**src/rtl/rf_arb_pkg.sv**
```systemverilog
// Shared constants and grant-state type for the register-file write arbiter.
package rf_arb_pkg;

  localparam int unsigned W_DEF         = 8;
  localparam int unsigned D_DEF         = 4;
  localparam int unsigned DEPTH_DEF     = 2;
  localparam int unsigned PROT_ADDR_DEF = 14;

  typedef enum logic {
    LAST_A = 1'b0,
    LAST_B = 1'b1
  } grant_state_e;

endpackage

```
**src/rtl/rf_wb_fifo.sv**
```systemverilog
// Per-requester writeback queue: DEPTH entries, in-order, synchronous reset.
// Pushes into a full queue and pops from an empty queue are ignored.
module rf_wb_fifo #(
  parameter int unsigned WIDTH = 12,
  parameter int unsigned DEPTH = 2
) (
  input  logic                     clk,
  input  logic                     rst,
  input  logic                     push,
  input  logic                     pop,
  input  logic [WIDTH-1:0]         din,
  output logic [WIDTH-1:0]         dout,
  output logic [$clog2(DEPTH):0]   count,
  output logic                     full,
  output logic                     empty
);

  localparam int unsigned AW = $clog2(DEPTH);
  localparam int unsigned CW = AW + 1;

  logic [WIDTH-1:0] mem_q [DEPTH];
  logic [AW-1:0]    wr_q, rd_q;
  logic [CW-1:0]    cnt_q;
  logic             do_push, do_pop;

  assign full    = (cnt_q == CW'(DEPTH));
  assign empty   = (cnt_q == '0);
  assign count   = cnt_q;
  assign dout    = mem_q[rd_q];
  assign do_push = push & ~full;
  assign do_pop  = pop & ~empty;

  always_ff @(posedge clk) begin
    if (do_push) mem_q[wr_q] <= din;
  end

  always_ff @(posedge clk) begin
    if (rst) begin
      wr_q  <= '0;
      rd_q  <= '0;
      cnt_q <= '0;
    end else begin
      if (do_push) wr_q <= wr_q + AW'(1);
      if (do_pop)  rd_q <= rd_q + AW'(1);
      cnt_q <= cnt_q + CW'(do_push) - CW'(do_pop);
    end
  end

endmodule

```
**src/rtl/rf_write_arbiter.sv**
```systemverilog
// Round-robin arbiter merging ALU (A) and load (B) writebacks into one RF write port.
// Define RF_WRITE_PROTECT_EN to drop writes to PROT_ADDR and pulse prot_hit instead.
module rf_write_arbiter
  import rf_arb_pkg::*;
#(
  parameter int unsigned W         = W_DEF,
  parameter int unsigned D         = D_DEF,
  parameter int unsigned DEPTH     = DEPTH_DEF,
  parameter int unsigned PROT_ADDR = PROT_ADDR_DEF
) (
  input  logic         Clk,
  input  logic         Reset,
  input  logic         a_valid,
  output logic         a_ready,
  input  logic [D-1:0] a_addr,
  input  logic [W-1:0] a_data,
  input  logic         b_valid,
  output logic         b_ready,
  input  logic [D-1:0] b_addr,
  input  logic [W-1:0] b_data,
  output logic         WriteEn,
  output logic [D-1:0] reg_in,
  output logic [W-1:0] DataIn,
  output logic         busy,
  output logic         prot_hit
);

  localparam int unsigned EW = D + W;
  localparam int unsigned CW = $clog2(DEPTH) + 1;
  localparam logic [D-1:0] PROT = D'(PROT_ADDR);
`ifdef RF_WRITE_PROTECT_EN
  localparam logic PROT_EN = 1'b1;
`else
  localparam logic PROT_EN = 1'b0;
`endif

  logic [EW-1:0] a_dout, b_dout, head;
  logic [CW-1:0] a_cnt, b_cnt;
  logic          a_full, a_empty, b_full, b_empty;
  logic          gnt_a, gnt_b, gnt_any, drop;
  logic [D-1:0]  head_addr;
  logic [W-1:0]  head_data;

  grant_state_e  state_q;
  logic          we_q, prot_q;
  logic [D-1:0]  reg_q;
  logic [W-1:0]  data_q;

  // Ready reflects the pre-pop count, so a full queue refuses even while popping.
  assign a_ready = ~a_full;
  assign b_ready = ~b_full;

  rf_wb_fifo #(.WIDTH(EW), .DEPTH(DEPTH)) u_fifo_a (
    .clk(Clk), .rst(Reset), .push(a_valid & a_ready), .pop(gnt_a),
    .din({a_addr, a_data}), .dout(a_dout), .count(a_cnt),
    .full(a_full), .empty(a_empty)
  );

  rf_wb_fifo #(.WIDTH(EW), .DEPTH(DEPTH)) u_fifo_b (
    .clk(Clk), .rst(Reset), .push(b_valid & b_ready), .pop(gnt_b),
    .din({b_addr, b_data}), .dout(b_dout), .count(b_cnt),
    .full(b_full), .empty(b_empty)
  );

  // Round-robin pick; reset suppresses any grant on its edge.
  always_comb begin
    gnt_a = 1'b0;
    gnt_b = 1'b0;
    if (!Reset) begin
      if (!a_empty && !b_empty) begin
        if (state_q == LAST_A) gnt_b = 1'b1;
        else                   gnt_a = 1'b1;
      end else if (!a_empty) begin
        gnt_a = 1'b1;
      end else if (!b_empty) begin
        gnt_b = 1'b1;
      end
    end
  end

  assign gnt_any   = gnt_a | gnt_b;
  assign head      = gnt_b ? b_dout : a_dout;
  assign head_addr = head[EW-1:W];
  assign head_data = head[W-1:0];
  assign drop      = PROT_EN & (head_addr == PROT);

  always_ff @(posedge Clk) begin
    if (Reset) begin
      state_q <= LAST_B;
      we_q    <= 1'b0;
      prot_q  <= 1'b0;
      reg_q   <= '0;
      data_q  <= '0;
    end else begin
      we_q   <= gnt_any & ~drop;
      prot_q <= gnt_any & drop;
      if (gnt_any) begin
        state_q <= gnt_b ? LAST_B : LAST_A;
        reg_q   <= head_addr;
        data_q  <= head_data;
      end
    end
  end

  assign WriteEn  = we_q;
  assign reg_in   = reg_q;
  assign DataIn   = data_q;
  assign prot_hit = prot_q;
  assign busy     = (a_cnt != '0) | (b_cnt != '0) | we_q;

endmodule

```
**config.mk**
```make
export PLATFORM = asap7
export DESIGN_NAME = rf_write_arbiter
export DESIGN_NICKNAME = d
export VERILOG_FILES = /design/src/rtl/rf_arb_pkg.sv /design/src/rtl/rf_wb_fifo.sv /design/src/rtl/rf_write_arbiter.sv
export SDC_FILE = /design/constraint.sdc
export NUM_CORES = 1
export LEC_CHECK = 0
export ABC_AREA = 1
export BUFFER_PORTS_ARGS = -buffer_cell BUFx3_ASAP7_75t_R
export CORE_ASPECT_RATIO = 0.5
export CORE_MARGIN = 1
export CORE_UTILIZATION = 46
export CORNER = BC
export DETAILED_ROUTE_END_ITERATION = 8
export PLACE_DENSITY = 0.79
export SYNTH_ARGS = -nofsm -noshare
export SYNTH_HDL_FRONTEND = slang
export SYNTH_SLANG_ARGS = --single-unit
```
**constraint.sdc**
```tcl
# times in ps, capacitances in fF
create_clock -name Clk -period 160 [get_ports Clk]
set_input_delay 32 -clock Clk [delete_from_list [all_inputs] [get_ports Clk]]
set_output_delay 32 -clock Clk [all_outputs]
set_load 1 [all_outputs]
```
# Word-level counts from Yosys, hierarchy flattened
# Memory sizes are Yosys's and may differ from the RTL's. A register that Yosys moved wholly into a read port is not among the register bits.
# Cells that the tools add are included.
[op_classes] addsub=8 eq_ne=2 muxes=19 bitwise_logic=13 n_reduce_logical=7
[ops] operator="2-to-1 mux 1 bit" n=18
[ops] operator="2-to-1 mux 12 bit" n=1
[ops] operator="AND 1 bit" n=6
[ops] operator="adder 1 bit, second input constant" n=4
[ops] operator="adder 2 x 1 -> 2 bit" n=2
[ops] operator="== test 2 bit, second input constant" n=2
[ops] operator="logical NOT 2 bit" n=2
[ops] operator="NOT 1 bit" n=4
[ops] operator="nonzero test 2 bit" n=2
[ops] operator="subtractor 2 x 1 -> 2 bit" n=2
[ops] operator="OR 1 bit" n=3
[ops] operator="logical NOT 1 bit" n=2
[ops] operator="logical AND 1 bit" n=1
[word_totals] ff_bits=22 ram_bits=48 input_bits=28 out_inout_bits=17 word_cells=61 memories=2
[memory_table] name="u_fifo_a.mem_q" depth=2 width=12 rd=1 rd_ports_with_merged_regs=1 wr=1 line="rf_wb_fifo.sv:21" rtl="logic [WIDTH-1:0] mem_q [DEPTH];"
[memory_table] name="u_fifo_b.mem_q" depth=2 width=12 rd=1 rd_ports_with_merged_regs=1 wr=1 line="rf_wb_fifo.sv:21"

# Depth between registers and ports, before layout
# Gate-level depths: netlist (run 1).
[depth] depth_word=8 ltp_mapped=8 ltp_nobuf=6

# Modules after synthesis
# From an unflattened synthesis (run 1), not the netlist that was laid out.
[hier_totals] hier_cells=406 area_unflattened_um2=52.255
[modules_own_cells] mod="rf_wb_fifo" instances=2 cells_each=153 area_each_um2=19.712 seq_area_each_um2=8.456
[modules_own_cells] mod="rf_write_arbiter" instances=1 cells_each=100 area_each_um2=12.830 seq_area_each_um2=4.082

# Worst setup path before layout (run 1)
# No wires, ideal clock.
[synth_timing] path_kind="reg-to-reg" startpoint="register u_fifo_a.cnt_q[1], in the netlist u_fifo_a.count[1]" endpoint="memory u_fifo_a.mem_q[0][10]" setup_time_ps=15.0 arrival_ps=148.6 required_ps=145.0 setup_slack_ps=-3.6 path_stages_with_launch=7 n_path_buf=2 period_less_slack_ps=163.6 path_cell_list="DFFHQNx1 > INVx3 > NAND2x2 > AND3x1 > BUFx6f > BUFx3 > AO21x2"
[synth_between] elab_chain_len=6
[synth_rtl] element="from (decl)" line="rf_wb_fifo.sv:23" rtl="logic [CW-1:0] cnt_q;"
[synth_rtl] element="from (signal assigned)" line="rf_wb_fifo.sv:45" rtl="cnt_q <= cnt_q + CW'(do_push) - CW'(do_pop);"
[synth_rtl] element="== test 2 bit (*)" line="rf_wb_fifo.sv:26" rtl="assign full = (cnt_q == CW'(DEPTH));"
[synth_rtl] element="NOT 1 bit (*)" line="rf_write_arbiter.sv:50" rtl="assign a_ready = ~a_full;"
[synth_rtl] element="named net a_ready" line="rf_write_arbiter.sv:14" rtl="output logic a_ready,"
[synth_rtl] element="AND 1 bit" line="rf_write_arbiter.sv:54" rtl=".clk(Clk), .rst(Reset), .push(a_valid & a_ready), .pop(gnt_a),"
[synth_rtl] element="AND 1 bit (*)" line="rf_wb_fifo.sv:30" rtl="assign do_push = push & ~full;"
[synth_rtl] element="2-to-1 mux 1 bit (*)" line="rf_wb_fifo.sv:34" rtl="if (do_push) mem_q[wr_q] <= din;"
[synth_rtl] element="2-to-1 mux 1 bit (not written as such) (*)" line="rf_wb_fifo.sv:34"
[synth_rtl] element="to (decl)" line="rf_wb_fifo.sv:21"
# Mark *: on every way through the listed nets, which the timed path passes. The rest lies on a longest branch.

# Worst setup path after layout (run 1)
[layout_timing] startpoint="register u_fifo_b.cnt_q[0], in the netlist u_fifo_b.count[0]" endpoint="output busy"
[layout_between] elab_chain_len=3
[layout_rtl] element="from (decl)" line="rf_wb_fifo.sv:23"
[layout_rtl] element="from (signal assigned)" line="rf_wb_fifo.sv:45"
[layout_rtl] element="nonzero test 2 bit" line="rf_write_arbiter.sv:109" rtl="assign busy = (a_cnt != '0) | (b_cnt != '0) | we_q;"
[layout_rtl] element="OR 1 bit (2 in a row)" line="rf_write_arbiter.sv:109"
[layout_rtl] element="to (decl)" line="rf_write_arbiter.sv:24" rtl="output logic busy,"
# No other way between the ends.

==> metrics.md, run 1 <==
| Metric | Value |
|---|---|
| Fin util | between 50% and 60% |
| Top cell type by total area after synthesis | DFFHQNx1 |
| First-pass GRT wire length | ~1.3 mm |
| Combinational cell fraction of total power | between 30% and 40% |
| Mapped Cells | 391 |
| Synth cell types | 23 |
| Relative slew slack | between 80% and 90% |
| GRT Util Overall | 6.601% |
| Dpl cells | ~490 |
| Max_cap viols | 0 |
| Slew Viols, Final | 0 |
| Status | finished, violations left |
| Final hold violations | 0 |
| IO Port Bufs | 43 |
| CP arrival | between 150 and 200 ps |
| Post-synth top area share | a little over two fifths |
| Core Box Area | 102.4 µm² |
| Min-delay src | Reset |
| Fin nets | a little over 500 |
| CP cell instances | BUFx6f, INVx3, OR4x1, BUFx3 |
| Clock Skew | between 3 and 4 ps |
| Crit path launch type | flip-flop |
| Antenna viol nets, final | 0 |
| Fmax | ~5400 MHz |
| Deepest clock path buffer count | 2 |
| First-pass iteration count of the detailed router | 4 |
| FF+latch count, synth | slightly above 70 |
| I/O pin count | 45 |
| Clk pwr share | a little over a fifth |
| Row count | 26 |
| Die Span Y | ~9.3 µm |
| Layout cell share with drive strength beyond 1 | 35.99% |
| Num CTS Buffers | 9 |
| Internal power | around 0.0015 W |
| Vias in the first global route | about 3.1k |
| Syn avg cell area | 0.1260 µm² |
| RSZ-0062 raised after global routing | true |
| Total power draw | 0.002173 W |
| PD cells | ~36000 nW/µm² |
| Area delta synth->final | 23.05% |
| Min-delay worst type | primary input to flip-flop |
| Sw Share | between 30% and 40% |
| Req. time, crit path | around 130 ps |
| Sw power | ~0.00067 W |
| Clock Sink Count | 72 |
| Die width | 16.64 µm |
| Clock latency on the worst-skew pair | roughly 46 ps |
| Antenna cell count | 0 |
| Wirelength, routed | 878 µm |
| Setup CP Type | flip-flop to primary output |
| Worst-Margin Slew | 43.68 ps |
| Most frequent cells in the layout | DFFHQNx1 (70), AO21x1 (66), NOR2x1 (65) |
| Initial DRC count | between 50 and 60 |
| Root Buffer | BUFx4 |
| Setup ws final | -23.73 ps |
| Synth area leaders | DFFHQNx1 (43%), AO21x1 (12%), NOR2x1 (12%) |
| Max VDD drop | just under 0.008 V |
| Synthesized area | 49.28 µm² |
| Final Non-Filler Cells | 541 |
| Failing checks | negative setup slack |
| DP Wirelength | about 600 µm |
| Wire per inst | between 1.5 and 2 µm |
| Sequential share of the synthesized area | a little over two fifths |
| Reg-to-Reg Start | u_fifo_a.count[0] |
| Critical path's largest stage delay | approximately 45 ps |
| Commonest non-fill, non-tap cell in the layout | DFFHQNx1 |
| Setup WS pre-CTS | roughly 1.1 ps |
| Fillers | 541 |
| Critical Path Source | u_fifo_b.count[0] |
| Final GP Congestion | around 0.54 |
| Final number of setup-violating endpoints | between 40 and 50 |
| Vias/cell | 6.250 |
| Htree depth | 3 |
| Worst path slowest cell | DFFHQNx2 |
| Initial core utilization | a little under 50% |
| Largest net degree at the start of global routing | 25 |
| CP endpoint kind | primary output |
| Syn_nets | 419 |
| CTS tree | built |
| Flop pwr share | between 40% and 50% |
| Tcrit/Tclk final | 114.8% |
| Yosys Warn Count | 1 |
| Max FO, Critical Path | 3 |
| Min Tclk post-route | around 180 ps |
| Total die area | 155.0 µm² |
| Clock transition at path regs | approximately 17 ps |
| Pleak | between 30 and 40 nW |
| Drt drc | 0 |
| Via count | between 3k and 4k |
| Total grt overflow | 0 |
==> cells by family (layout without fill, tap and decap cells) <==
kind of cell / after synthesis / in the layout / share of synthesized area, %
buffers and inverters: 71 / 169 / 9.438
and+or+nand+nor: 123 / 123 / 23.25
AOI/OAI and AO/OA: 124 / 124 / 24.62
other: 1 / 1 / 0.08876
DFF: 72 / 72 / 42.60
==> per-layer routing <==
metal | track usage [%] | up-vias | wire [µm] | share of wire, %
M1 | - | 1423 | - | -
M2 | 15.00 | 1776 | 375 | 43
M3 | 12.09 | 147 | 392 | 45
M4 | 2.799 | 35 | 73 | 8.3
M5 | 2.459 | 0 | 35 | 4.0
M6 | 0 | 0 | 0 | 0
M7 | 0 | - | 0 | 0
==> flip-flops by register name (all words and copies together), names as in the netlist, named ones only <==
signal,flops
u_fifo_b.wr_q,1
u_fifo_a.mem_q,24
DataIn,8
u_fifo_b.rd_q,1
u_fifo_a.wr_q,1
u_fifo_b.count,2
WriteEn,1
reg_in,4
u_fifo_a.rd_q,1
u_fifo_b.mem_q,24
state_q,1
u_fifo_a.count,2
==> area by class of cell <==
cell class                 count  area (µm²)  area share, %
inverter                      46       2.129          3.510
clock buffer                  13       1.458          2.404
tap                           52       1.516          2.501
timing repair buffer         108       10.25          16.90
tie                            1     0.04374        0.07213
clock inverter                 2      0.1458         0.2404
sequential                    72       21.02          34.67
multi-input combinational    247       24.07          39.70
==> critical path: cells and delay by family (launching register included) <==
family | cells | cell delay, ps
DFF | 1 | 45
and+or+nand+nor | 1 | 26
buffers and inverters | 3 | 34
==> worst paths after layout <==
path	endpoint	slack, ps	cells after the start
max	busy	-24	4
min reg2reg	u_fifo_a.rd_q	43	1
max reg2reg	u_fifo_b.count[0]	-7	7
min	DataIn[2]	7	3
==> synthesized netlist by cell type, drive strengths merged <==
master,count
AOI21,24
AND3,3
NOR3,1
OA21,22
BUF,25
NAND2,43
NOR2,70
AO21,71
OR4,2
OAI21,7
AND2,3
INV,46
NAND3,1
TIELO,1
DFFHQN,72
==> repair_timing <==
item / CTS / global route
gates cloned: 0 / 7
setup endpoints to repair: 3 / 61
pin swaps: 4 / 10
endpoints found under the hold margin: 48 / 0
hold buffers: 24 / 0
setup buffers: 7 / 3
resized for setup: 6 / 34
==> per-stage QoR <==
step	hold slack [ps]	area [µm²]	setup TNS (ps)
after detailed placement	42.80	54.82	0
final	7.260	60.64	-173.7
after global routing	5.642	60.64	-421.2
after CTS	3.864	58.96	-157.7
after global placement	42.18	54.82	0
after floorplan	35.58	49.30	0
==> power by group through the flow <==
| stage | logic [W] | registers [W] | clock network, W |
|---|---|---|---|
| floorplan | 0.000536 | 0.00102 | 0 |
| global placement | 0.000638 | 0.00103 | 0 |
| detailed placement | 0.000641 | 0.00103 | 0 |
| CTS | 0.000676 | 0.00101 | 0.000458 |
| global route | 0.000742 | 0.00101 | 0.000477 |
| finish | 0.000710 | 0.00101 | 0.000457 |
(Power assumes the default switching activity.)
==> run 2: changes to the inputs <==
Settings changed: BUFFER_PORTS_ARGS -buffer_cell BUFx3_ASAP7_75t_R to -buffer_cell BUFx4_ASAP7_75t_R.
==> metrics.md, run 2 (synthesis gave the netlist of run 1 again) <==
| Metric | Value |
|---|---|
| Vias/cell | ~6.4 |
| Reg2Reg Depth | 8 |
| Clock Sink Count | between 70 and 80 |
| First-pass iteration count of the detailed router | 3 |
| Drt drc | 0 |
| CTS tree | built |
| CP arrival | roughly 210 ps |
| Fin nets | about 500 |
| Initial DRC count | 80 |
| Top Layer Used | M5 |
| Total grt overflow | 0 |
| Hold Slack | just over 3 ps |
| Final number of setup-violating endpoints | 55 |
| Cell mode on critical path | BUFx6f |
| Die Span Y | around 9.3 µm |
| Vias in the first global route | 2972 |
| Final hold violations | 0 |
| Setup ws final | -17.36 ps |
| Crit path launch type | flip-flop |
| Failing checks | negative setup slack |
| I/O pin count | 45 |
| CP cell instances | BUFx6f, BUFx6f, AOI21x1, NOR2x2, BUFx6f, NAND2x1, NAND2x1, AOI21x1 |
| Root Buffer | BUFx4 |
| IO Port Bufs | 43 |
| Final GP Congestion | 0.5297 |
| Area delta synth->final | 27.37% |
| Min-delay worst type | primary input to flip-flop |
| Antenna cell count | 0 |
| R2R Setup Slk | -17 ps |
| Tcrit/Tclk final | 110.8% |
| CP delay by family, top | buffers and inverters |
| Layout cell share with drive strength beyond 1 | 39.58% |
| DP Wirelength | ~600 µm |
| Row count | 26 |
| GRT Util Overall | under 10% |
| Deepest clock path buffer count | 2 |
| Max_cap viols | 0 |
| DRT M2 WL | approximately 370 µm |
| Most frequent cells in the layout | DFFHQNx1 (70), AO21x1 (66), BUFx4 (49) |
| Slew Viols, Final | 0 |
| Total power draw | between 0.002 and 0.0025 W |
| Status | finished, violations left |
| PD cells | roughly 37000 nW/µm² |
| Hold EP | u_fifo_a.mem_q[0][6] |
| Wire per inst | about 1.7 µm |
| M3 wire length | approximately 390 µm |
| Wirelength, routed | between 800 and 900 µm |
| Setup CP Type | flip-flop to flip-flop |
| Commonest non-fill, non-tap cell in the layout | DFFHQNx1 |
| Critical path's largest stage delay | 50 ps |
| Max VDD drop | roughly 0.008 V |
| Num CTS Buffers | 9 |
| CP Buf/Inv Count | 3 |
| Final setup TNS | -506.1 ps |
| Clock latency on the worst-skew pair | ~47 ps |
| Relative slew slack | roughly 86% |
| Max FO, Critical Path | 5 |
| Clock transition at path regs | 18 ps |
| Core Box Area | 102.4 µm² |
| Hold path depth | 2 |
| Fillers | 514 |
| Largest net degree at the start of global routing | 25 |
| Worst-Margin Slew | ~45 ps |
| Total die area | 155.0 µm² |
| First-pass GRT wire length | ~1.3 mm |
| Antenna viol nets, final | 0 |
| Min Tclk post-route | approximately 180 ps |
| Initial core utilization | between 40% and 50% |
| WL M4 | 77 µm |
| Reg2reg end | DataIn[2] |
| Die width | 16.64 µm |
| Via count | between 3k and 4k |
| Htree depth | 3 |
| Worst path slowest cell | DFFHQNx2 |
| CP endpoint kind | flip-flop |
| Req. time, crit path | 197 ps |
| Min-delay src | a_data[6] |
| Reg-to-Reg Start | u_fifo_a.count[1] |
| Clock Skew | around 2.8 ps |
| Fmax | between 5000 and 6000 MHz |
| Pleak | a little over 40 nW |
| RSZ-0062 raised after global routing | true |
## run 2: cell count changes in the layout (fill, tap and decap cells not counted), moves of 20 or more
cell,delta
BUFx2,-20
BUFx3,-40
BUFx4,+40
NOR2x1,-26
NOR2x2,+26
## run 2: metal layers
metal  track usage, %  up-vias
M7                  0        -
M6                  0        0
M5              2.432        0
M4              3.123       36
M3              11.65      157
M2              15.25     1767
M1                  -     1394
## run 2: how the worst max path moves through the flow
stage | startpoint | slack (ps) | depth (start not counted) | end
6_report | u_fifo_a.count[1] | -17 | 8 | DataIn[2]
5_1_grt | u_fifo_a.count[1] | -22 | 8 | reg_in[3]
4_1_cts | u_fifo_a.count[0] | -21 | 4 | busy
3_5_place_dp | u_fifo_a.count[1] | -0.06 | 6 | u_fifo_a.mem_q[0][9]
3_3_place_gp | u_fifo_b.count[0] | 1 | 7 | reg_in[1]
2_1_floorplan | u_fifo_a.count[1] | 0.1 | 7 | u_fifo_a.mem_q[1][10]
## run 2: cell type report
class                           count  area, µm²  share of cell area (%)
Tie cell                            1    0.04374                 0.06969
Clock buffer                       14      1.968                   3.136
Multi-Input combinational cell    247      25.59                   40.77
Inverter                           46      2.129                   3.391
Tap cell                           52      1.516                   2.416
Sequential cell                    72      21.02                   33.50
Timing Repair Buffer               93      10.32                   16.45
Clock inverter                      2     0.1750                  0.2787
## run 2: per-stage QoR
step | instance area [µm²] | setup slack (ps) | cells | util [%]
CTS | 58.41 | -21.26 | 509 | 57.07
floorplan | 49.30 | 0.1188 | 391 | -
global route | 62.77 | -22.00 | 527 | 61.32
finish | 62.77 | -17.36 | 527 | 61.32
global placement | 55.51 | 1.409 | 487 | 54.23
detailed placement | 55.51 | -0.05625 | 487 | 54.23
## run 2: what timing repair did
| item | 4_1_cts | 5_1_grt |
|---|---|---|
| setup buffers | 7 | 6 |
| gates resized for setup | 8 | 62 |
| gates cloned | 0 | 9 |
| hold buffers | 0 | 4 |
| hold endpoints to repair | 0 | 5 |
| pin swaps | 4 | 6 |
| setup endpoints to repair | 3 | 50 |
## run 2: power breakdown
part	switching, W	leakage, nW	total (W)	internal, W
clock network	0.000250	1.82	0.000575	0.000325
registers	0.000121	11.4	0.00103	0.000905
logic	0.000341	27.6	0.000747	0.000406
total	0.000712	40.9	0.00235	0.00164
==> run 3: changes to the inputs <==
==> constraint.sdc (replaced) <==
# times in ps, capacitances in fF
create_clock -name Clk -period 160 [get_ports Clk]
set_input_delay 32 -clock Clk [delete_from_list [all_inputs] [get_ports Clk]]
set_output_delay 32 -clock Clk [all_outputs]
set_load 10 [all_outputs]
==> metrics.md, run 3 (synthesis gave the netlist of run 1 again) <==
| Metric | Value |
|---|---|
| Pleak | 42.22 nW |
| Antenna cell count | 0 |
| Drt drc | 0 |
| Final GP Congestion | 0.5288 |
| Layout cell share with drive strength beyond 1 | 42.92% |
| RSZ-0062 raised after global routing | true |
| Placed Instance Area | around 56 µm² |
| Root Buffer | BUFx4 |
| Clock latency on the worst-skew pair | roughly 46 ps |
| Final hold violations | 0 |
| PD cells | 36600 nW/µm² |
| Max FO, Critical Path | 2 |
| Wire per inst | ~1.7 µm |
| Vias in the first global route | around 3k |
| Core Box Area | just over 100 µm² |
| Min-delay src | b_data[1] |
| First-pass iteration count of the detailed router | 2 |
| First-pass GRT wire length | roughly 1.4 mm |
| Final number of setup-violating endpoints | between 60 and 70 |
| Die width | 16.64 µm |
| Area delta synth->final | 30.06% |
| Commonest non-fill, non-tap cell in the layout | DFFHQNx1 |
| CTS tree | built |
| Reg-to-Reg Start | u_fifo_b.count[0] |
| Setup CP Type | flip-flop to primary output |
| Min-delay worst type | primary input to flip-flop |
| Max_cap viols | 0 |
| Wirelength, routed | slightly above 900 µm |
| Failing checks | negative setup slack |
| Initial core utilization | about half |
| Req. time, crit path | 128 ps |
| Most frequent cells in the layout | DFFHQNx1 (70), AO21x1 (67), BUFx4 (49) |
| Fmax | between 5000 and 6000 MHz |
| I/O pin count | 45 |
| Clock Sink Count | between 70 and 80 |
| Tcrit/Tclk final | 116.9% |
| Clock Skew | around 2.3 ps |
| Clock transition at path regs | about 16 ps |
| Critical Path Source | u_fifo_a.count[0] |
| Via count | 3397 |
| Initial DRC count | 25 |
| CP endpoint kind | primary output |
| Fin util | 62.62% |
| GRT Util Overall | roughly 7.0% |
| Htree depth | 3 |
| Crit path launch type | flip-flop |
| DP Wirelength | about 620 µm |
| Worst-Margin Slew | about 43 ps |
| CP arrival | 155 ps |
| Fin nets | between 500 and 600 |
| Total die area | 155.0 µm² |
| Die Span Y | slightly above 9 µm |
| Fillers | between 500 and 600 |
| Slew Viols, Final | 0 |
| Vias/cell | approximately 6.4 |
| Cell area after layout | 64.09 µm² |
| Relative slew slack | 86.42% |
| Max VDD drop | a little under 0.008 V |
| Min Tclk post-route | roughly 190 ps |
| Num CTS Buffers | 9 |
| Antenna viol nets, final | 0 |
| Setup ws final | -27.02 ps |
| Status | finished, violations left |
| Total grt overflow | 0 |
| Largest net degree at the start of global routing | 25 |
| Deepest clock path buffer count | 2 |
| IO Port Bufs | 43 |
| Row count | 26 |
[run 3: changes by cell type in the layout (fill, tap and decap cells not counted), sizes merged]
cell / delta
BUF: +6
INV: -1
[run 3: power breakdown]
part           internal, W  switching, W  total, W  leakage [nW]
Combinational     0.000442      0.000428  0.000870          29.7
Sequential        0.000906      0.000132   0.00104          11.4
Clock             0.000215      0.000224  0.000439          1.13
Total              0.00156      0.000783   0.00235          42.2
[run 3: metrics by stage]
stage               worst slack, ps  total power (W)  instances  hold WS [ps]  setup TNS, ps
floorplan                    -14.37         0.001645        391         34.96         -482.1
global placement             -2.400         0.001753        486         42.15         -19.21
detailed placement           -5.134         0.001759        486         43.05         -46.96
CTS                          -29.09         0.002219        510         1.821         -218.3
global route                 -33.11         0.002412        532        0.1424          -1016
finish                       -27.02         0.002346        532         3.383         -704.3
[run 3: routing by layer]
layer  up-vias  GRT usage, %  wire [µm]
M1        1406             -          -
M2        1808         16.44        379
M3         145         12.27        405
M4          38         3.123         88
M5           0         2.675         35
M6           0             0          0
M7           -             0          0
[run 3: final timing paths]
check	to	slack, ps	cells past startpoint
setup reg to reg	u_fifo_b.mem_q[0][7]	-14	8
setup / recovery	busy	-27	4
hold / removal	u_fifo_b.mem_q[0][1]	3	2
hold reg to reg	flip-flop	42	1
[run 3: repair_timing]
action,4_1_cts,5_1_grt
hold buffers,0,3
hold endpoints to repair,0,4
resized for setup,24,63
cloned,1,9
setup buffers,9,11
endpoints found under the setup margin,13,67
pin swaps,10,17
[run 3: worst max-delay path: stages (launching register included)]
cell and delay, ps:
DFFHQNx1 40, BUFx3 17, NAND2x2 7, OR4x1 26, BUFx6f 18
[run 3: layout make-up]
class	instances	area [µm²]	area share (%)
sequential	72	21.02	32.80
inverter	46	2.129	3.321
tap	52	1.516	2.366
tie	1	0.04374	0.06824
timing repair buffer	99	11.33	17.68
timing repair inverter	1	0.05832	0.09099
multi-input combinational	247	26.51	41.36
clock buffer	14	1.487	2.320
